===== config.mk =====
export PLATFORM = asap7
export DESIGN_NAME = midi_in_port
export DESIGN_NICKNAME = d
export VERILOG_FILES = /design/src/rtl/midi_in_port.sv
export SDC_FILE = /design/constraint.sdc
export NUM_CORES = 1
export LEC_CHECK = 0
export BUFFER_PORTS_ARGS = -buffer_cell BUFx2_ASAP7_75t_R
export CAP_MARGIN = 20
export CORE_UTILIZATION = 50
export CORNER = TC
export CTS_BUF_LIST = BUFx4_ASAP7_75t_R
export DETAILED_ROUTE_END_ITERATION = 12
export PLACE_DENSITY = 0.71
export SKIP_CTS_REPAIR_TIMING = 1
export SYNTH_ARGS = -nofsm -noshare
export SYNTH_HDL_FRONTEND = slang
export SYNTH_SLANG_ARGS = --single-unit
export TNS_END_PERCENT = 10

===== constraint.sdc =====
# times in ps, capacitances in fF
create_clock -name clk -period 890 [get_ports clk]
set_clock_uncertainty 5 [all_clocks]
set_input_delay 267 -clock clk [delete_from_list [all_inputs] [get_ports clk]]
set_output_delay 267 -clock clk [all_outputs]
set_load 0.5 [all_outputs]

===== src/rtl/midi_in_port.sv =====
// MIDI input port: 2-flop synchroniser, UART receiver, running-status message framer,
// 3-byte message FIFO and Wishbone register slave. Optional define: MIDI_RT_PASS_EN.
module midi_in_port #(
    parameter int         BAUD_DIV        = 32,
    parameter int         FIFO_DEPTH_LOG2 = 2,
    parameter logic [3:0] PORT_ADDR       = 4'h0
) (
    input  logic       clk,
    input  logic       rst,
    input  logic       midi_rx,
    input  logic [7:0] wb_addr,
    input  logic [7:0] wb_dat_i,
    output logic [7:0] wb_dat_o,
    input  logic       wb_we_i,
    input  logic       wb_stb_i,
    output logic       wb_ack_o
);

    localparam int CNT_W = $clog2(BAUD_DIV);
    localparam int DEPTH = 1 << FIFO_DEPTH_LOG2;
    localparam logic [CNT_W-1:0] HALF_LAST = CNT_W'(BAUD_DIV / 2 - 1);
    localparam logic [CNT_W-1:0] FULL_LAST = CNT_W'(BAUD_DIV - 1);

    typedef enum logic [2:0] {RX_IDLE, RX_START, RX_DATA, RX_STOP, RX_BREAK} rx_state_t;
    typedef enum logic [1:0] {P_WAIT_STAT, P_WAIT_D0, P_WAIT_D1, P_SYSEX} p_state_t;

    // Status bytes that take two data bytes (channel voice except Cx/Dx, plus song position)
    function automatic logic need_two(input logic [7:0] s);
        logic r;
        case (s[7:4])
            4'hC, 4'hD: r = 1'b0;
            4'hF:       r = (s == 8'hF2);
            default:    r = 1'b1;
        endcase
        return r;
    endfunction

    logic            rx_meta_r, rx_sync_r;
    rx_state_t       rx_state_r, rx_next_s;
    logic [CNT_W-1:0] baud_cnt_r;
    logic [2:0]      bit_cnt_r;
    logic [7:0]      shift_r;
    logic            rx_tick_s, sample_s, byte_ok_s, ferr_set_s;
    logic            byte_valid_r;

    p_state_t        p_state_r, p_next_s;
    logic [7:0]      rstat_r, stat_r, d0_r;
    logic            need2_r;
    logic            is_rt_s, is_stat_s;
    logic            push_s;
    logic [23:0]     push_msg_s;

    logic [23:0]     mem_r [DEPTH];
    logic [FIFO_DEPTH_LOG2-1:0] wr_ptr_r, rd_ptr_r;
    logic [FIFO_DEPTH_LOG2:0]   count_r;
    logic            full_s, empty_s, do_push_s, do_pop_s;
    logic [23:0]     head_s;

    logic            ovf_r, ferr_r;
    logic            sel_s, pop_req_s, clr_wr_s;
    logic [7:0]      rd_data_s;
    logic            unused_s;

    assign unused_s = ^{wb_dat_i[7:3], wb_dat_i[0]};

    // Two-flop synchroniser; idles high like the line
    always_ff @(posedge clk) begin
        if (rst) begin
            rx_meta_r <= 1'b1;
            rx_sync_r <= 1'b1;
        end else begin
            rx_meta_r <= midi_rx;
            rx_sync_r <= rx_meta_r;
        end
    end

    // Receiver state register
    always_ff @(posedge clk) begin
        if (rst) rx_state_r <= RX_IDLE;
        else     rx_state_r <= rx_next_s;
    end

    // Receiver next-state logic
    always_comb begin
        rx_next_s = rx_state_r;
        case (rx_state_r)
            RX_IDLE:  if (!rx_sync_r) rx_next_s = RX_START; else rx_next_s = RX_IDLE;
            RX_START: if (rx_tick_s) rx_next_s = rx_sync_r ? RX_IDLE : RX_DATA;
                      else rx_next_s = RX_START;
            RX_DATA:  if (rx_tick_s && bit_cnt_r == 3'd7) rx_next_s = RX_STOP;
                      else rx_next_s = RX_DATA;
            RX_STOP:  if (rx_tick_s) rx_next_s = rx_sync_r ? RX_IDLE : RX_BREAK;
                      else rx_next_s = RX_STOP;
            RX_BREAK: if (rx_sync_r) rx_next_s = RX_IDLE; else rx_next_s = RX_BREAK;
            default:  rx_next_s = RX_IDLE;
        endcase
    end

    // Receiver outputs: bit-period tick and stop-bit verdicts
    always_comb begin
        rx_tick_s = 1'b0;
        case (rx_state_r)
            RX_START:        rx_tick_s = (baud_cnt_r == HALF_LAST);
            RX_DATA, RX_STOP: rx_tick_s = (baud_cnt_r == FULL_LAST);
            default:         rx_tick_s = 1'b0;
        endcase
        sample_s   = (rx_state_r == RX_DATA) && rx_tick_s;
        byte_ok_s  = (rx_state_r == RX_STOP) && rx_tick_s && rx_sync_r;
        ferr_set_s = (rx_state_r == RX_STOP) && rx_tick_s && !rx_sync_r;
    end

    // Receiver datapath: baud counter, bit counter, shifter, byte strobe
    always_ff @(posedge clk) begin
        if (rst) begin
            baud_cnt_r   <= '0;
            bit_cnt_r    <= 3'd0;
            shift_r      <= 8'h00;
            byte_valid_r <= 1'b0;
        end else begin
            if (rx_state_r == RX_IDLE || rx_state_r == RX_BREAK || rx_tick_s)
                baud_cnt_r <= '0;
            else
                baud_cnt_r <= baud_cnt_r + 1'b1;
            if (rx_state_r != RX_DATA) bit_cnt_r <= 3'd0;
            else if (sample_s)         bit_cnt_r <= bit_cnt_r + 3'd1;
            if (sample_s) shift_r <= {rx_sync_r, shift_r[7:1]};
            byte_valid_r <= byte_ok_s;
        end
    end

    assign is_rt_s   = (shift_r >= 8'hF8);
    assign is_stat_s = shift_r[7];

    // Parser state register
    always_ff @(posedge clk) begin
        if (rst) p_state_r <= P_WAIT_STAT;
        else     p_state_r <= p_next_s;
    end

    // Parser next-state logic; realtime bytes never move the parser
    always_comb begin
        p_next_s = p_state_r;
        if (byte_valid_r && !is_rt_s) begin
            if (is_stat_s) begin
                if (shift_r[7:4] != 4'hF) p_next_s = P_WAIT_D0;
                else begin
                    case (shift_r[3:0])
                        4'h0:             p_next_s = P_SYSEX;
                        4'h1, 4'h2, 4'h3: p_next_s = P_WAIT_D0;
                        default:          p_next_s = P_WAIT_STAT;
                    endcase
                end
            end else begin
                case (p_state_r)
                    P_WAIT_STAT: p_next_s = (rstat_r != 8'h00 && need_two(rstat_r)) ?
                                            P_WAIT_D1 : P_WAIT_STAT;
                    P_WAIT_D0:   p_next_s = need2_r ? P_WAIT_D1 : P_WAIT_STAT;
                    P_WAIT_D1:   p_next_s = P_WAIT_STAT;
                    P_SYSEX:     p_next_s = P_SYSEX;
                    default:     p_next_s = P_WAIT_STAT;
                endcase
            end
        end else begin
            p_next_s = p_state_r;
        end
    end

    // Parser outputs: message completion pushes into the FIFO
    always_comb begin
        push_s     = 1'b0;
        push_msg_s = 24'h000000;
        if (byte_valid_r) begin
            if (is_rt_s) begin
`ifdef MIDI_RT_PASS_EN
                push_s     = 1'b1;
                push_msg_s = {shift_r, 16'h0000};
`else
                push_s     = 1'b0;
`endif
            end else if (is_stat_s) begin
                push_s     = (shift_r == 8'hF6);
                push_msg_s = {shift_r, 16'h0000};
            end else begin
                case (p_state_r)
                    P_WAIT_STAT: begin
                        push_s     = (rstat_r != 8'h00) && !need_two(rstat_r);
                        push_msg_s = {rstat_r, shift_r, 8'h00};
                    end
                    P_WAIT_D0: begin
                        push_s     = !need2_r;
                        push_msg_s = {stat_r, shift_r, 8'h00};
                    end
                    P_WAIT_D1: begin
                        push_s     = 1'b1;
                        push_msg_s = {stat_r, d0_r, shift_r};
                    end
                    default: push_s = 1'b0;
                endcase
            end
        end else begin
            push_s = 1'b0;
        end
    end

    // Parser datapath: running status, current status and first data byte
    always_ff @(posedge clk) begin
        if (rst) begin
            rstat_r <= 8'h00;
            stat_r  <= 8'h00;
            d0_r    <= 8'h00;
            need2_r <= 1'b0;
        end else if (byte_valid_r && !is_rt_s) begin
            if (is_stat_s) begin
                rstat_r <= (shift_r < 8'hF0) ? shift_r : 8'h00;
                stat_r  <= shift_r;
                need2_r <= need_two(shift_r);
            end else if (p_state_r == P_WAIT_STAT) begin
                stat_r  <= rstat_r;
                need2_r <= need_two(rstat_r);
                d0_r    <= shift_r;
            end else if (p_state_r == P_WAIT_D0) begin
                d0_r    <= shift_r;
            end
        end
    end

    assign full_s    = (count_r == (FIFO_DEPTH_LOG2+1)'(DEPTH));
    assign empty_s   = (count_r == '0);
    assign do_push_s = push_s && !full_s;
    assign do_pop_s  = pop_req_s && !empty_s;
    assign head_s    = empty_s ? 24'h000000 : mem_r[rd_ptr_r];

    // FIFO storage (no reset needed: reads are masked while empty)
    always_ff @(posedge clk) begin
        if (do_push_s) mem_r[wr_ptr_r] <= push_msg_s;
    end

    // FIFO pointers and occupancy
    always_ff @(posedge clk) begin
        if (rst) begin
            wr_ptr_r <= '0;
            rd_ptr_r <= '0;
            count_r  <= '0;
        end else begin
            if (do_push_s) wr_ptr_r <= wr_ptr_r + 1'b1;
            if (do_pop_s)  rd_ptr_r <= rd_ptr_r + 1'b1;
            if (do_push_s && !do_pop_s)      count_r <= count_r + 1'b1;
            else if (do_pop_s && !do_push_s) count_r <= count_r - 1'b1;
        end
    end

    // Sticky error flags; a new event beats a simultaneous clear
    always_ff @(posedge clk) begin
        if (rst) begin
            ovf_r  <= 1'b0;
            ferr_r <= 1'b0;
        end else begin
            if (push_s && full_s)                 ovf_r <= 1'b1;
            else if (clr_wr_s && wb_dat_i[1])     ovf_r <= 1'b0;
            if (ferr_set_s)                       ferr_r <= 1'b1;
            else if (clr_wr_s && wb_dat_i[2])     ferr_r <= 1'b0;
        end
    end

    assign sel_s     = wb_stb_i && (wb_addr[7:4] == PORT_ADDR) && !wb_ack_o;
    assign pop_req_s = sel_s && wb_we_i && (wb_addr[3:0] == 4'h4);
    assign clr_wr_s  = sel_s && wb_we_i && (wb_addr[3:0] == 4'h5);

    // Register read mux
    always_comb begin
        rd_data_s = 8'h00;
        case (wb_addr[3:0])
            4'h0:    rd_data_s = {4'(count_r), 1'b0, ferr_r, ovf_r, !empty_s};
            4'h1:    rd_data_s = head_s[23:16];
            4'h2:    rd_data_s = head_s[15:8];
            4'h3:    rd_data_s = head_s[7:0];
            default: rd_data_s = 8'h00;
        endcase
    end

    // Wishbone acknowledge and registered read data
    always_ff @(posedge clk) begin
        if (rst) begin
            wb_ack_o <= 1'b0;
            wb_dat_o <= 8'h00;
        end else begin
            wb_ack_o <= sel_s;
            wb_dat_o <= (sel_s && !wb_we_i) ? rd_data_s : 8'h00;
        end
    end

endmodule

==> impl_results.html, run 1 <==
<table>
<tr><th>Metric</th><th>Value</th></tr>
<tr><th colspan="2">Clock tree</th></tr>
<tr><td>Depth of the CTS H-tree</td><td>4</td></tr>
<tr><td>Sink count of the clock tree</td><td>156</td></tr>
<tr><td>Clock tree from TritonCTS</td><td>done</td></tr>
<tr><td>Clock transition at the registers of the reported paths</td><td>28 ps</td></tr>
<tr><td>Root buffer selected by CTS</td><td>BUFx4</td></tr>
<tr><td>Insertion delay of the later-clocked pin in the worst-skew pair</td><td>77 ps</td></tr>
<tr><td>Clock buffer depth</td><td>2</td></tr>
<tr><td>Clock buffer count from CTS</td><td>17</td></tr>
<tr><th colspan="2">Timing</th></tr>
<tr><td>Final period utilization</td><td>61.05%</td></tr>
<tr><td>Relative slew margins</td><td>25.04%</td></tr>
<tr><td>Count of endpoints failing setup in the final report</td><td>0</td></tr>
<tr><td>Max-slew violation count</td><td>0</td></tr>
<tr><td>Peak Freq</td><td>1840 MHz</td></tr>
<tr><td>Actual transition at the worst max-transition pin</td><td>239.9 ps</td></tr>
<tr><td>Fin. Hold Viols</td><td>0</td></tr>
<tr><td>Post-layout minimum cycle time</td><td>543.4 ps</td></tr>
<tr><td>Post-Route Setup TNS</td><td>0 ps</td></tr>
<tr><td>Worst hold-check slack</td><td>40.42 ps</td></tr>
<tr><td>Unrepaired setup endpoints after global routing</td><td>false</td></tr>
<tr><th colspan="2">Floorplan</th></tr>
<tr><td># IOs</td><td>30</td></tr>
<tr><td>Total number of placement rows</td><td>56</td></tr>
<tr><td>Initial standard-cell utilization of the core</td><td>50.38%</td></tr>
<tr><td>Die Span X</td><td>17.20 um</td></tr>
<tr><td>Die span in y</td><td>17.20 um</td></tr>
<tr><td>Full die area</td><td>295.9 um2</td></tr>
<tr><td>Core footprint</td><td>229.4 um2</td></tr>
<tr><th colspan="2">Finish</th></tr>
<tr><td>Proportion of layout cells with a drive suffix above 1</td><td>24.83%</td></tr>
<tr><td>Antenna cells</td><td>0</td></tr>
<tr><td>Post-route core utilization</td><td>51.79%</td></tr>
<tr><td>Area growth from synthesis to layout</td><td>2.800%</td></tr>
<tr><td>Commonest non-fill, non-tap cell in the layout</td><td>DFFHQNx1</td></tr>
<tr><td>Commonest cells after routing, fill and taps aside</td><td>DFFHQNx1, AND3x1, AOI21x1</td></tr>
<tr><td>Final design instance area without fill</td><td>118.8 um2</td></tr>
<tr><td>Number of nets at the end of the flow</td><td>891</td></tr>
<tr><th colspan="2">Global routing</th></tr>
<tr><td>Grt M4 use</td><td>1.798%</td></tr>
<tr><td>Gr ovfl total</td><td>0</td></tr>
<tr><td>Overall fraction of global-route tracks in use</td><td>9.184%</td></tr>
<tr><td>Number of global-route vias before repair</td><td>6976</td></tr>
<tr><td>GRT M3 Usage</td><td>19.08%</td></tr>
<tr><td>Most utilized layer in the global route result</td><td>M2</td></tr>
<tr><td>Global Route M2 Usage</td><td>21.68%</td></tr>
<tr><td>First-pass GRT wire length</td><td>3527 um</td></tr>
<tr><td>Pin count of the biggest net entering global routing</td><td>47</td></tr>
<tr><th colspan="2">Run</th></tr>
<tr><td>Max Cap Viol</td><td>0</td></tr>
<tr><th colspan="2">Detailed routing</th></tr>
<tr><td>Remaining DRCs</td><td>0</td></tr>
<tr><td>DR iter-0 viols</td><td>175</td></tr>
<tr><td>Via count of the routed design</td><td>7708</td></tr>
<tr><td>Number of vias per cell</td><td>7.755</td></tr>
<tr><td>Final Routed Wirelength</td><td>2223 um</td></tr>
<tr><td>Pre-Repair DR Iteration Count</td><td>4</td></tr>
<tr><td>Routed wire length per instance</td><td>2.236 um</td></tr>
<tr><td>Count of antenna-violating nets left after detailed routing</td><td>0</td></tr>
<tr><th colspan="2">Place</th></tr>
<tr><td>Total of buffers placed on input and output ports</td><td>23</td></tr>
<tr><td>Final RePlAce weighted congestion</td><td>0.5498</td></tr>
<tr><td>Placed Area</td><td>114.6 um2</td></tr>
<tr><td>Post-DP HPWL</td><td>1454 um</td></tr>
<tr><th colspan="2">Worst setup path</th></tr>
<tr><td>Crit Path Max Fanout</td><td>7</td></tr>
<tr><td>Count of buffer and inverter cells on the critical path</td><td>1</td></tr>
<tr><td>Biggest cell delay along the critical path</td><td>70 ps</td></tr>
<tr><td>Path type of the worst setup path</td><td>input port to flop</td></tr>
<tr><td>Family of cells with the greatest summed delay on the critical path</td><td>simple AND/OR/NAND/NOR gates</td></tr>
<tr><td>Worst EP required</td><td>945 ps</td></tr>
<tr><td>Critical Path, Cell by Cell</td><td>BUFx2 &gt; OR2x2 &gt; OR5x1 &gt; OR5x1 &gt; AND2x2 &gt; FAx1 &gt; NOR2x1 &gt; OR4x1 &gt; NAND3x1</td></tr>
<tr><td>Endpoint type of the worst setup path</td><td>flop</td></tr>
<tr><td>Critical-path top delay cell</td><td>OR5x1</td></tr>
<tr><td>Data arrival at the endpoint of the critical path</td><td>598 ps</td></tr>
<tr><td>Worst Setup Start Kind</td><td>input port</td></tr>
<tr><td>Critical path's most frequent cell</td><td>OR5x1</td></tr>
<tr><th colspan="2">Synth</th></tr>
<tr><td>Post-Syn Nets</td><td>911</td></tr>
<tr><td>Number of distinct standard cells referenced by the synthesized netlist</td><td>38</td></tr>
<tr><td>Synthesis Warnings</td><td>1</td></tr>
<tr><td>Synthesized cell area</td><td>115.6 um2</td></tr>
<tr><td>Gate count after technology mapping</td><td>889</td></tr>
<tr><td>Average footprint of a synthesized cell</td><td>0.1300 um2</td></tr>
<tr><td>Count of state elements after synthesis</td><td>156</td></tr>
<tr><td>Sequential area share after synthesis</td><td>39.36%</td></tr>
<tr><th colspan="2">Power</th></tr>
<tr><td>Power per cell area</td><td>3008 mW/mm2</td></tr>
<tr><td>Design Power</td><td>0.0003573 W</td></tr>
<tr><td>Leakage power</td><td>114.8 nW</td></tr>
<tr><td>Max rail drop VDD</td><td>0.001225 V</td></tr>
<tr><th colspan="2">Hold path</th></tr>
<tr><td>HP Class</td><td>flop to flop</td></tr>
<tr><th colspan="2">Run status</th></tr>
<tr><td>Run status</td><td>completed</td></tr>
</table>
[cell usage after synthesis]
cell type / instances / area [um2]
BUFx2: 53 / 3.864
AND4x1: 8 / 0.8165
OA33x2: 1 / 0.1458
AND2x2: 14 / 1.225
AOI211x1: 3 / 0.5249
NOR2x1: 33 / 2.887
BUFx12f: 5 / 1.312
OA21x2: 34 / 3.470
BUFx6f: 7 / 1.021
OA211x2: 66 / 7.698
AND3x1: 100 / 8.748
AOI21x1: 95 / 11.08
AND3x4: 10 / 2.041
OR3x1: 37 / 3.237
AO21x1: 22 / 1.925
AO22x1: 1 / 0.1312
BUFx4f: 1 / 0.1166
AOI221x1: 1 / 0.2041
NAND3x1: 1 / 0.1604
OA222x2: 1 / 0.1750
OA22x2: 8 / 1.166
XOR2x2: 2 / 0.3208
NAND2x2: 3 / 0.4374
XNOR2x2: 4 / 0.6415
AO221x1: 2 / 0.2916
FAx1: 1 / 0.2041
DFFHQNx1: 156 / 45.49
OAI21x1: 13 / 1.516
OR2x2: 13 / 1.137
INVx1: 93 / 4.068
NAND2x1: 76 / 6.648
AO33x2: 1 / 0.1458
OR4x1: 4 / 0.4082
NOR3x1: 1 / 0.1604
OR5x1: 10 / 1.166
AO32x1: 5 / 0.5832
AND5x1: 2 / 0.2333
BUFx3: 2 / 0.1750
[flip-flops by register name, indices dropped and copies added, names as in the netlist, named ones only]
signal / flops
d0_r: 7
ovf_r: 1
rx_sync_r: 1
shift_r: 8
p_state_r: 2
rx_state_r: 3
rx_meta_r: 1
baud_cnt_r: 5
wr_ptr_r: 2
rd_ptr_r: 2
wb_dat_o: 8
byte_valid_r: 1
rstat_r: 8
wb_ack_o: 1
stat_r: 8
need2_r: 1
ferr_r: 1
mem_r: 88
bit_cnt_r: 3
count_r: 3
[final cells by class]
type | instances | area [um2]
fill | 1181 | 110.6
multi-input combinational | 572 | 59.53
sequential | 156 | 45.50
inverter | 93 | 4.068
tap | 112 | 3.266
clock inverter | 15 | 2.449
timing repair buffer | 29 | 2.260
clock buffer | 17 | 1.735
[through the flow]
| stage | instances | setup slack [ps] |
|---|---|---|
| floorplan | 889 | 301.7 |
| global placement | 962 | 269.7 |
| detailed placement | 962 | 268.3 |
| CTS | 994 | 350.5 |
| global route | 994 | 341.3 |
| finish | 994 | 346.6 |
[routing by layer]
| layer | routed length [um] | part of all wire (%) | vias to the layer above |
|---|---|---|---|
| M3 | 1136 | 51 | 353 |
| M2 | 885 | 40 | 4279 |
| M4 | 166 | 7.5 | 36 |
| M6 | 0 | 0 | 0 |
| M1 | - | - | 3040 |
| M5 | 35 | 1.6 | 0 |
| M7 | 0 | 0 | - |
[cells by family after synthesis]
logic type / after synthesis / share of synthesized area, %
XOR/XNOR: 6 / 0.8326
adder cells (fa/ha/maj): 1 / 0.1766
AND/OR/NAND/NOR: 312 / 25.36
buffers and inverters: 161 / 9.133
AO/OA/AOI/OAI: 253 / 25.14
flip-flops: 156 / 39.36
[power breakdown]
group           total, W  switching (W)  internal, W
logic          0.0000121     0.00000611   0.00000595
clock network   0.000134      0.0000885    0.0000454
registers       0.000211     0.00000247     0.000209
total           0.000357      0.0000971     0.000260
[final timing paths]
kind                    from            to  slack (ps)  depth (start not counted)
setup / recovery  wb_addr[7]    count_r[2]         347                          9
hold / removal     rx_meta_r     rx_sync_r          40                          1
setup reg to reg  shift_r[5]  mem_r[3][12]         377                          7
hold reg to reg    rx_meta_r     rx_sync_r          40                          1
Power figures use the tool's default switching activity.
==> run 2, diff against run 1 <==
==> constraint.sdc (replaced) <==
# times in ps, capacitances in fF
create_clock -name clk -period 520 [get_ports clk]
set_clock_uncertainty 5 [all_clocks]
set_input_delay 156 -clock clk [delete_from_list [all_inputs] [get_ports clk]]
set_output_delay 156 -clock clk [all_outputs]
set_load 0.5 [all_outputs]
==> impl_results.html, run 2 (synthesized netlist as in run 1, its figures left out) <==
<table>
<tr><th>Metric</th><th>Value</th></tr>
<tr><th colspan="2">Power</th></tr>
<tr><td>Max rail drop VDD</td><td>0.002123 V (was 0.001225 V)</td></tr>
<tr><td>Leakage power</td><td>116.1 nW (was 114.8 nW)</td></tr>
<tr><td>Power per cell area</td><td>4953 mW/mm2 (was 3008 mW/mm2)</td></tr>
<tr><th colspan="2">Worst setup path</th></tr>
<tr><td>Data arrival at the endpoint of the critical path</td><td>488 ps (was 598 ps)</td></tr>
<tr><td>R2r endpoint</td><td>mem_r[2][14] (was mem_r[3][12])</td></tr>
<tr><td>Critical Path, Cell by Cell</td><td>OR4x1 &gt; OR5x1 &gt; NOR2x1 &gt; OA33x2 &gt; BUFx6f &gt; NAND2x2 &gt; AOI21x1 (was BUFx2 &gt; OR2x2 &gt; OR5x1 &gt; OR5x1 &gt; AND2x2 &gt; FAx1 &gt; NOR2x1 &gt; OR4x1 &gt; NAND3x1)</td></tr>
<tr><td>Biggest cell delay along the critical path</td><td>82 ps (was 70 ps)</td></tr>
<tr><td>Startpoint of the lowest-slack register-to-register path</td><td>shift_r[5] (unchanged)</td></tr>
<tr><td>Path type of the worst setup path</td><td>flop to flop (was input port to flop)</td></tr>
<tr><td>Crit Path Max Fanout</td><td>33 (was 7)</td></tr>
<tr><td>Count of buffer and inverter cells on the critical path</td><td>1 (unchanged)</td></tr>
<tr><td>FF-to-FF setup slack</td><td>87 ps (was 377 ps)</td></tr>
<tr><td>Cell depth of the worst flop-to-flop path</td><td>7 (unchanged)</td></tr>
<tr><td>Worst EP required</td><td>575 ps (was 945 ps)</td></tr>
<tr><td>Endpoint type of the worst setup path</td><td>flop (unchanged)</td></tr>
<tr><td>Worst Setup Start Kind</td><td>flop (was input port)</td></tr>
<tr><td>Family of cells with the greatest summed delay on the critical path</td><td>simple AND/OR/NAND/NOR gates (unchanged)</td></tr>
<tr><td>Critical-path top delay cell</td><td>DFFHQNx1 (was OR5x1)</td></tr>
<tr><th colspan="2">Global routing</th></tr>
<tr><td>Gr ovfl total</td><td>0 (unchanged)</td></tr>
<tr><td>Overall fraction of global-route tracks in use</td><td>9.121% (was 9.184%)</td></tr>
<tr><td>Number of global-route vias before repair</td><td>6831 (was 6976)</td></tr>
<tr><td>First-pass GRT wire length</td><td>3488 um (was 3527 um)</td></tr>
<tr><td>Pin count of the biggest net entering global routing</td><td>50 (was 47)</td></tr>
<tr><th colspan="2">Timing</th></tr>
<tr><td>Max-slew violation count</td><td>0 (unchanged)</td></tr>
<tr><td>Unrepaired setup endpoints after global routing</td><td>false (unchanged)</td></tr>
<tr><td>Worst hold-check slack</td><td>40.65 ps (was 40.42 ps)</td></tr>
<tr><td>Actual transition at the worst max-transition pin</td><td>161.5 ps (was 239.9 ps)</td></tr>
<tr><td>Final period utilization</td><td>83.33%</td></tr>
<tr><td>Fin. Hold Viols</td><td>0 (unchanged)</td></tr>
<tr><td>Post-layout minimum cycle time</td><td>433.3 ps</td></tr>
<tr><td>Count of endpoints failing setup in the final report</td><td>0 (unchanged)</td></tr>
<tr><td>Relative slew margins</td><td>49.55% (was 25.04%)</td></tr>
<tr><td>Post-Route Setup TNS</td><td>0 ps (unchanged)</td></tr>
<tr><td>Peak Freq</td><td>2308 MHz</td></tr>
<tr><th colspan="2">Detailed routing</th></tr>
<tr><td>DR iter-0 viols</td><td>227 (was 175)</td></tr>
<tr><td>Wire length on M2</td><td>915 um (was 885 um)</td></tr>
<tr><td>Count of antenna-violating nets left after detailed routing</td><td>0 (unchanged)</td></tr>
<tr><td>M4 wire len</td><td>166 um (unchanged)</td></tr>
<tr><td>Via count of the routed design</td><td>7771 (was 7708)</td></tr>
<tr><td>Routed wire length per instance</td><td>2.171 um (was 2.236 um)</td></tr>
<tr><td>Total M3 wirelength after detailed routing</td><td>1068 um (was 1136 um)</td></tr>
<tr><td>Pre-Repair DR Iteration Count</td><td>4 (unchanged)</td></tr>
<tr><td>Remaining DRCs</td><td>0 (unchanged)</td></tr>
<tr><td>Final Routed Wirelength</td><td>2180 um (was 2223 um)</td></tr>
<tr><td>Number of vias per cell</td><td>7.740 (was 7.755)</td></tr>
<tr><th colspan="2">Floorplan</th></tr>
<tr><td>Total number of placement rows</td><td>56 (unchanged)</td></tr>
<tr><td>Core footprint</td><td>229.4 um2 (unchanged)</td></tr>
<tr><td>Die span in y</td><td>17.20 um (unchanged)</td></tr>
<tr><td>Die Span X</td><td>17.20 um (unchanged)</td></tr>
<tr><td>Initial standard-cell utilization of the core</td><td>50.38% (unchanged)</td></tr>
<tr><td>Full die area</td><td>295.9 um2 (unchanged)</td></tr>
<tr><td># IOs</td><td>30 (unchanged)</td></tr>
<tr><th colspan="2">Clock tree</th></tr>
<tr><td>Sink count of the clock tree</td><td>156 (unchanged)</td></tr>
<tr><td>Root buffer selected by CTS</td><td>BUFx4 (unchanged)</td></tr>
<tr><td>Depth of the CTS H-tree</td><td>4 (unchanged)</td></tr>
<tr><td>Clock transition at the registers of the reported paths</td><td>25 ps (was 28 ps)</td></tr>
<tr><td>Clock buffer depth</td><td>2 (unchanged)</td></tr>
<tr><td>Clock buffer count from CTS</td><td>17 (unchanged)</td></tr>
<tr><td>Clock tree from TritonCTS</td><td>done (unchanged)</td></tr>
<tr><td>Insertion delay of the later-clocked pin in the worst-skew pair</td><td>77 ps (about the same)</td></tr>
<tr><th colspan="2">Finish</th></tr>
<tr><td>Area growth from synthesis to layout</td><td>2.498% (was 2.800%)</td></tr>
<tr><td>Number of filler instances in the final layout</td><td>1200 (was 1181)</td></tr>
<tr><td>Proportion of layout cells with a drive suffix above 1</td><td>25.67% (was 24.83%)</td></tr>
<tr><td>Post-route core utilization</td><td>51.63% (was 51.79%)</td></tr>
<tr><td>Number of flip-flops under the largest register name</td><td>88 (unchanged)</td></tr>
<tr><td>Footprint of the multi-input gates</td><td>59.53 um2 (unchanged)</td></tr>
<tr><td>Commonest non-fill, non-tap cell in the layout</td><td>DFFHQNx1 (unchanged)</td></tr>
<tr><td>Top reg by flops</td><td>mem_r (unchanged)</td></tr>
<tr><td>Sequential cell area</td><td>45.50 um2 (unchanged)</td></tr>
<tr><td>Final cell count without fillers</td><td>1004 (was 994)</td></tr>
<tr><td>Final design instance area without fill</td><td>118.5 um2 (was 118.8 um2)</td></tr>
<tr><td>Antenna cells</td><td>0 (unchanged)</td></tr>
<tr><td>Number of nets at the end of the flow</td><td>901 (was 891)</td></tr>
<tr><td>Commonest cells after routing, fill and taps aside</td><td>DFFHQNx1, AND3x1, AOI21x1 (unchanged)</td></tr>
<tr><th colspan="2">Place</th></tr>
<tr><td>Placed Area</td><td>115.6 um2 (was 114.6 um2)</td></tr>
<tr><td>Post-DP HPWL</td><td>1481 um (was 1454 um)</td></tr>
<tr><td>Final RePlAce weighted congestion</td><td>0.5578 (was 0.5498)</td></tr>
<tr><td>Total of buffers placed on input and output ports</td><td>23 (unchanged)</td></tr>
<tr><td>DP Cell Count</td><td>972 (was 962)</td></tr>
<tr><th colspan="2">Hold path</th></tr>
<tr><td>HP Class</td><td>flop to flop (unchanged)</td></tr>
<tr><td>Startpoint of the most critical hold path</td><td>rx_meta_r (unchanged)</td></tr>
<tr><td>Min-Delay Endpoint</td><td>rx_sync_r (unchanged)</td></tr>
<tr><td>Number of cells on the worst hold path</td><td>1 (unchanged)</td></tr>
<tr><th colspan="2">Run status</th></tr>
<tr><td>Run status</td><td>completed (unchanged)</td></tr>
<tr><th colspan="2">Run</th></tr>
<tr><td>Max Cap Viol</td><td>0 (unchanged)</td></tr>
</table>
==> run 2: how the worst max path moves through the flow <==
stage                         endpoint  depth (start not counted)       start  slack (ps)
after floorplan             count_r[2]                          9  wb_addr[7]          43
after detailed placement    count_r[2]                          9  wb_addr[7]          39
after CTS                   count_r[2]                          8  shift_r[5]          96
final                     mem_r[2][14]                          7  shift_r[5]          87
after global routing       mem_r[3][4]                          7  shift_r[5]          81
after global placement      count_r[2]                          9  wb_addr[7]          40
==> run 2: power by group <==
part            total, W  internal, W  switching, W
clock network   0.000203    0.0000748      0.000129
logic          0.0000214    0.0000106     0.0000107
registers       0.000362     0.000358    0.00000426
==> run 2: layout make-up <==
cell class	count	share of cell area, %
timing repair buffer	39	2.695
inverter	93	3.434
tap	112	2.757
clock buffer	19	1.637
sequential	156	38.41
multi-input combinational	572	50.25
clock inverter	13	0.8123
==> run 2: per-stage QoR <==
| step | worst slack, ps | total power (W) |
|---|---|---|
| 4_1_cts | 96.17 | 0.0005889 |
| 6_report | 86.67 | 0.0005867 |
| 3_3_place_gp | 40.50 | 0.0003981 |
| 3_5_place_dp | 39.29 | 0.0003983 |
| 2_1_floorplan | 42.70 | 0.0003937 |
| 5_1_grt | 81.08 | 0.0005996 |
==> run 2: per-layer routing <==
metal | track usage, % | part of all wire [%]
M7 | 0 | 0
M3 | 17.42 | 49
M4 | 2.598 | 7.6
M2 | 22.98 | 42
M6 | 0 | 0
M5 | 1.562 | 1.3
==> run 3, diff against run 2 <==
--- a/config.mk
+++ b/config.mk
@@ -5,13 +5,14 @@
 export SDC_FILE = /design/constraint.sdc
 export NUM_CORES = 1
 export LEC_CHECK = 0
+export ABC_AREA = 1
 export BUFFER_PORTS_ARGS = -buffer_cell BUFx2_ASAP7_75t_R
 export CAP_MARGIN = 20
 export CORE_UTILIZATION = 50
 export CORNER = TC
 export CTS_BUF_LIST = BUFx4_ASAP7_75t_R
 export DETAILED_ROUTE_END_ITERATION = 12
-export PLACE_DENSITY = 0.71
+export PLACE_DENSITY = 0.73
 export SKIP_CTS_REPAIR_TIMING = 1
 export SYNTH_ARGS = -nofsm -noshare
 export SYNTH_HDL_FRONTEND = slang
==> constraint.sdc (replaced) <==
# times in ps, capacitances in fF
create_clock -name clk -period 380 [get_ports clk]
set_clock_uncertainty 5 [all_clocks]
set_input_delay 114 -clock clk [delete_from_list [all_inputs] [get_ports clk]]
set_output_delay 114 -clock clk [all_outputs]
set_load 0.5 [all_outputs]
==> impl_results.html, run 3 <==
<table>
<tr><th>Metric</th><th>Value</th></tr>
<tr><th colspan="2">Global routing</th></tr>
<tr><td>Gr ovfl total</td><td>0 (unchanged)</td></tr>
<tr><td>Number of global-route vias before repair</td><td>6454 (was 6831)</td></tr>
<tr><td>First-pass GRT wire length</td><td>3119 um (was 3488 um)</td></tr>
<tr><td>Overall fraction of global-route tracks in use</td><td>8.463% (was 9.121%)</td></tr>
<tr><td>Pin count of the biggest net entering global routing</td><td>46 (was 50)</td></tr>
<tr><th colspan="2">Worst setup path</th></tr>
<tr><td>Critical Path, Cell by Cell</td><td>INVx1 &gt; NAND2x1 &gt; OAI21x1 &gt; AOI21x1 &gt; OAI21x1 &gt; NAND3x2 &gt; NOR2x1 &gt; FAx1 &gt; INVx1 &gt; OAI21x1 &gt; NAND2x1 &gt; AND2x2 &gt; NOR2x1 (was OR4x1 &gt; OR5x1 &gt; NOR2x1 &gt; OA33x2 &gt; BUFx6f &gt; NAND2x2 &gt; AOI21x1)</td></tr>
<tr><td>Count of buffer and inverter cells on the critical path</td><td>2 (was 1)</td></tr>
<tr><td>Biggest cell delay along the critical path</td><td>68 ps (was 82 ps)</td></tr>
<tr><td>Critical path depth</td><td>13 (was 7)</td></tr>
<tr><td>Startpoint of the lowest-slack register-to-register path</td><td>p_state_r[1] (was shift_r[5])</td></tr>
<tr><td>FF-to-FF setup slack</td><td>25 ps (was 87 ps)</td></tr>
<tr><td>Cell depth of the worst flop-to-flop path</td><td>13 (was 7)</td></tr>
<tr><td>Worst Setup Start Kind</td><td>flop (unchanged)</td></tr>
<tr><td>Data arrival at the endpoint of the critical path</td><td>414 ps (was 488 ps)</td></tr>
<tr><td>Endpoint type of the worst setup path</td><td>flop (unchanged)</td></tr>
<tr><td>Critical path's most frequent cell</td><td>OAI21x1</td></tr>
<tr><td>R2r endpoint</td><td>count_r[2] (was mem_r[2][14])</td></tr>
<tr><td>Worst EP required</td><td>439 ps (was 575 ps)</td></tr>
<tr><td>Crit Path Max Fanout</td><td>6 (was 33)</td></tr>
<tr><td>Critical-path top delay cell</td><td>DFFHQNx1 (unchanged)</td></tr>
<tr><td>Path type of the worst setup path</td><td>flop to flop (unchanged)</td></tr>
<tr><td>Family of cells with the greatest summed delay on the critical path</td><td>simple AND/OR/NAND/NOR gates (unchanged)</td></tr>
<tr><th colspan="2">Floorplan</th></tr>
<tr><td>Die span in y</td><td>16.76 um (was 17.20 um)</td></tr>
<tr><td>Core footprint</td><td>214.2 um2 (was 229.4 um2)</td></tr>
<tr><td>Total number of placement rows</td><td>54 (was 56)</td></tr>
<tr><td># IOs</td><td>30 (unchanged)</td></tr>
<tr><td>Initial standard-cell utilization of the core</td><td>50.84% (was 50.38%)</td></tr>
<tr><td>Full die area</td><td>280.8 um2 (was 295.9 um2)</td></tr>
<tr><td>Die Span X</td><td>16.76 um (was 17.20 um)</td></tr>
<tr><th colspan="2">Place</th></tr>
<tr><td>Post-DP HPWL</td><td>1334 um (was 1481 um)</td></tr>
<tr><td>Final RePlAce weighted congestion</td><td>0.5491 (was 0.5578)</td></tr>
<tr><td>Total of buffers placed on input and output ports</td><td>23 (unchanged)</td></tr>
<tr><th colspan="2">Run</th></tr>
<tr><td>Max Cap Viol</td><td>0 (unchanged)</td></tr>
<tr><th colspan="2">Detailed routing</th></tr>
<tr><td>Routed wire length per instance</td><td>1.890 um (was 2.171 um)</td></tr>
<tr><td>Final Routed Wirelength</td><td>1916 um (was 2180 um)</td></tr>
<tr><td>Via count of the routed design</td><td>7114 (was 7771)</td></tr>
<tr><td>Pre-Repair DR Iteration Count</td><td>4 (unchanged)</td></tr>
<tr><td>Number of vias per cell</td><td>7.016 (was 7.740)</td></tr>
<tr><td>DR iter-0 viols</td><td>190 (was 227)</td></tr>
<tr><td>Count of antenna-violating nets left after detailed routing</td><td>0 (unchanged)</td></tr>
<tr><td>Remaining DRCs</td><td>0 (unchanged)</td></tr>
<tr><th colspan="2">Hold path</th></tr>
<tr><td>Startpoint of the most critical hold path</td><td>rx_meta_r (unchanged)</td></tr>
<tr><td>Number of cells on the worst hold path</td><td>1 (unchanged)</td></tr>
<tr><td>Min-Delay Endpoint</td><td>rx_sync_r (unchanged)</td></tr>
<tr><td>HP Class</td><td>flop to flop (unchanged)</td></tr>
<tr><th colspan="2">Synth</th></tr>
<tr><td>Post-Syn Nets</td><td>885 (was 911)</td></tr>
<tr><td>Count of state elements after synthesis</td><td>156 (unchanged)</td></tr>
<tr><td>Largest area contributor in the netlist</td><td>DFFHQNx1 (unchanged)</td></tr>
<tr><td>Primary FF master, synth</td><td>DFFHQNx1 (unchanged)</td></tr>
<tr><td>List of most frequent post-synthesis cells</td><td>DFFHQNx1, AO21x1, INVx1 (was DFFHQNx1, AND3x1, AOI21x1)</td></tr>
<tr><td>Gate count after technology mapping</td><td>863 (was 889)</td></tr>
<tr><td>Area share of the largest cell type after synthesis</td><td>41.78% (was 39.36%)</td></tr>
<tr><td>Number of distinct standard cells referenced by the synthesized netlist</td><td>37 (was 38)</td></tr>
<tr><td>Synthesized cell area</td><td>108.9 um2 (was 115.6 um2)</td></tr>
<tr><td>Most numerous cell in the Yosys netlist</td><td>DFFHQNx1 (unchanged)</td></tr>
<tr><td>Async S/R FF share, synth</td><td>0% (unchanged)</td></tr>
<tr><td>Sequential area share after synthesis</td><td>41.78% (was 39.36%)</td></tr>
<tr><td>Average footprint of a synthesized cell</td><td>0.1262 um2 (was 0.1300 um2)</td></tr>
<tr><td>Ranking of synthesized cells by area</td><td>DFFHQNx1, AO21x1, NAND2x1 (was DFFHQNx1, AOI21x1, AND3x1)</td></tr>
<tr><td>Synthesis Warnings</td><td>1 (unchanged)</td></tr>
<tr><th colspan="2">Clock tree</th></tr>
<tr><td>Clock transition at the registers of the reported paths</td><td>28 ps (was 25 ps)</td></tr>
<tr><td>Clock tree from TritonCTS</td><td>done (unchanged)</td></tr>
<tr><td>Depth of the CTS H-tree</td><td>4 (unchanged)</td></tr>
<tr><td>Clock buffer depth</td><td>2 (unchanged)</td></tr>
<tr><td>Clock buffer count from CTS</td><td>17 (unchanged)</td></tr>
<tr><td>Sink count of the clock tree</td><td>156 (unchanged)</td></tr>
<tr><td>Root buffer selected by CTS</td><td>BUFx4 (unchanged)</td></tr>
<tr><td>Insertion delay of the later-clocked pin in the worst-skew pair</td><td>77 ps (about the same)</td></tr>
<tr><th colspan="2">Finish</th></tr>
<tr><td>Proportion of layout cells with a drive suffix above 1</td><td>23.73% (was 25.67%)</td></tr>
<tr><td>Area growth from synthesis to layout</td><td>6.294% (was 2.498%)</td></tr>
<tr><td>Number of flip-flops under the largest register name</td><td>88 (unchanged)</td></tr>
<tr><td>Top reg by flops</td><td>mem_r (unchanged)</td></tr>
<tr><td>Commonest non-fill, non-tap cell in the layout</td><td>DFFHQNx1 (unchanged)</td></tr>
<tr><td>Number of nets at the end of the flow</td><td>915 (was 901)</td></tr>
<tr><td>Commonest cells after routing, fill and taps aside</td><td>DFFHQNx1, AO21x1, INVx1 (was DFFHQNx1, AND3x1, AOI21x1)</td></tr>
<tr><td>Antenna cells</td><td>0 (unchanged)</td></tr>
<tr><th colspan="2">Power</th></tr>
<tr><td>Power per cell area</td><td>6761 mW/mm2 (was 4953 mW/mm2)</td></tr>
<tr><td>Leakage power</td><td>118.4 nW (was 116.1 nW)</td></tr>
<tr><td>Design Power</td><td>0.0007825 W (was 0.0005867 W)</td></tr>
<tr><td>Max rail drop VDD</td><td>0.002704 V (was 0.002123 V)</td></tr>
<tr><th colspan="2">Run status</th></tr>
<tr><td>Run status</td><td>completed (unchanged)</td></tr>
<tr><th colspan="2">Timing</th></tr>
<tr><td>Peak Freq</td><td>2816 MHz (was 2308 MHz)</td></tr>
<tr><td>Unrepaired setup endpoints after global routing</td><td>false (unchanged)</td></tr>
<tr><td>Max-slew violation count</td><td>0 (unchanged)</td></tr>
<tr><td>Post-layout minimum cycle time</td><td>355.1 ps (was 433.3 ps)</td></tr>
<tr><td>Final period utilization</td><td>93.44% (was 83.33%)</td></tr>
<tr><td>Fin. Hold Viols</td><td>0 (unchanged)</td></tr>
<tr><td>Worst hold-check slack</td><td>40.29 ps (was 40.65 ps)</td></tr>
<tr><td>Relative slew margins</td><td>57.77% (was 49.55%)</td></tr>
<tr><td>Actual transition at the worst max-transition pin</td><td>135.1 ps (was 161.5 ps)</td></tr>
<tr><td>Count of endpoints failing setup in the final report</td><td>0 (unchanged)</td></tr>
</table>
## run 3: cell count changes in the layout (fill, tap and decap cells not counted), sizes merged, moves of 18 or more
cell	change
AO21	+123
OA21	+37
OR3	-27
AND3	-72
OA211	-59
AOI21	-77
OAI21	+24
AND2	+18
NOR2	+48
## run 3: logic make-up after synthesis
| family | Yosys count | share of synthesized area, % |
|---|---|---|
| compound gates | 304 | 27.96 |
| xor+xnor | 3 | 0.4419 |
| fa+ha+maj | 1 | 0.1875 |
| buf+inv | 139 | 7.646 |
| flops | 156 | 41.78 |
| simple gates | 260 | 21.99 |
## run 3: layout make-up
cell class | count | area (um2)
multi-input cells | 568 | 55.07
inverters | 97 | 4.345
fillers | 1117 | 98.42
repair buffers | 53 | 4.709
well taps | 108 | 3.149
clock buffers | 17 | 1.735
flip-flops and latches | 156 | 45.49
clock inverters | 15 | 1.239
## run 3: worst reg2reg max path: cells and delay by family (launching register included)
| kind | cells | stage delay (ps) |
|---|---|---|
| buf+inv | 2 | 42 |
| fa+ha+maj | 1 | 34 |
| compound gates | 4 | 69 |
| flops | 1 | 68 |
| simple gates | 6 | 126 |
## run 3: through the flow
| stage | setup slack, ps | setup TNS (ps) | instance area (um2) | std cells | util [%] |
|---|---|---|---|---|---|
| 2_1_floorplan | 15.84 | 0 | 108.9 | 863 | - |
| 3_3_place_gp | 3.294 | 0 | 112.8 | 982 | 52.66 |
| 3_5_place_dp | -0.7905 | -0.7905 | 112.8 | 982 | 52.66 |
| 4_1_cts | 23.35 | 0 | 115.7 | 1014 | 54.04 |
| 5_1_grt | 5.675 | 0 | 115.7 | 1014 | 54.04 |
| 6_report | 24.91 | 0 | 115.7 | 1014 | 54.04 |
## run 3: worst max-delay path by stage
stage | start | to | slack (ps)
global placement | wb_addr[7] | count_r[2] | 3
floorplan | wb_addr[7] | count_r[2] | 16
global route | p_state_r[1] | count_r[2] | 6
CTS | p_state_r[1] | count_r[2] | 23
detailed placement | wb_addr[7] | count_r[2] | -0.8
finish | p_state_r[1] | count_r[2] | 25
## run 3: report_power, final
| part | total [W] | switching, W | internal, W |
|---|---|---|---|
| Combinational | 0.0000162 | 0.00000857 | 0.00000756 |
| Sequential | 0.000482 | 0.000000596 | 0.000482 |
| Clock | 0.000284 | 0.000186 | 0.0000978 |
| Total | 0.000783 | 0.000195 | 0.000587 |
## run 3: per-layer routing
| metal | up-vias | routed length [um] | GRT usage [%] |
|---|---|---|---|
| M5 | 0 | 28 | 1.354 |
| M2 | 3866 | 826 | 20.87 |
| M1 | 2936 | - | - |
| M7 | - | 0 | 0 |
| M3 | 280 | 934 | 16.73 |
| M6 | 0 | 0 | 0 |
| M4 | 32 | 127 | 2.281 |
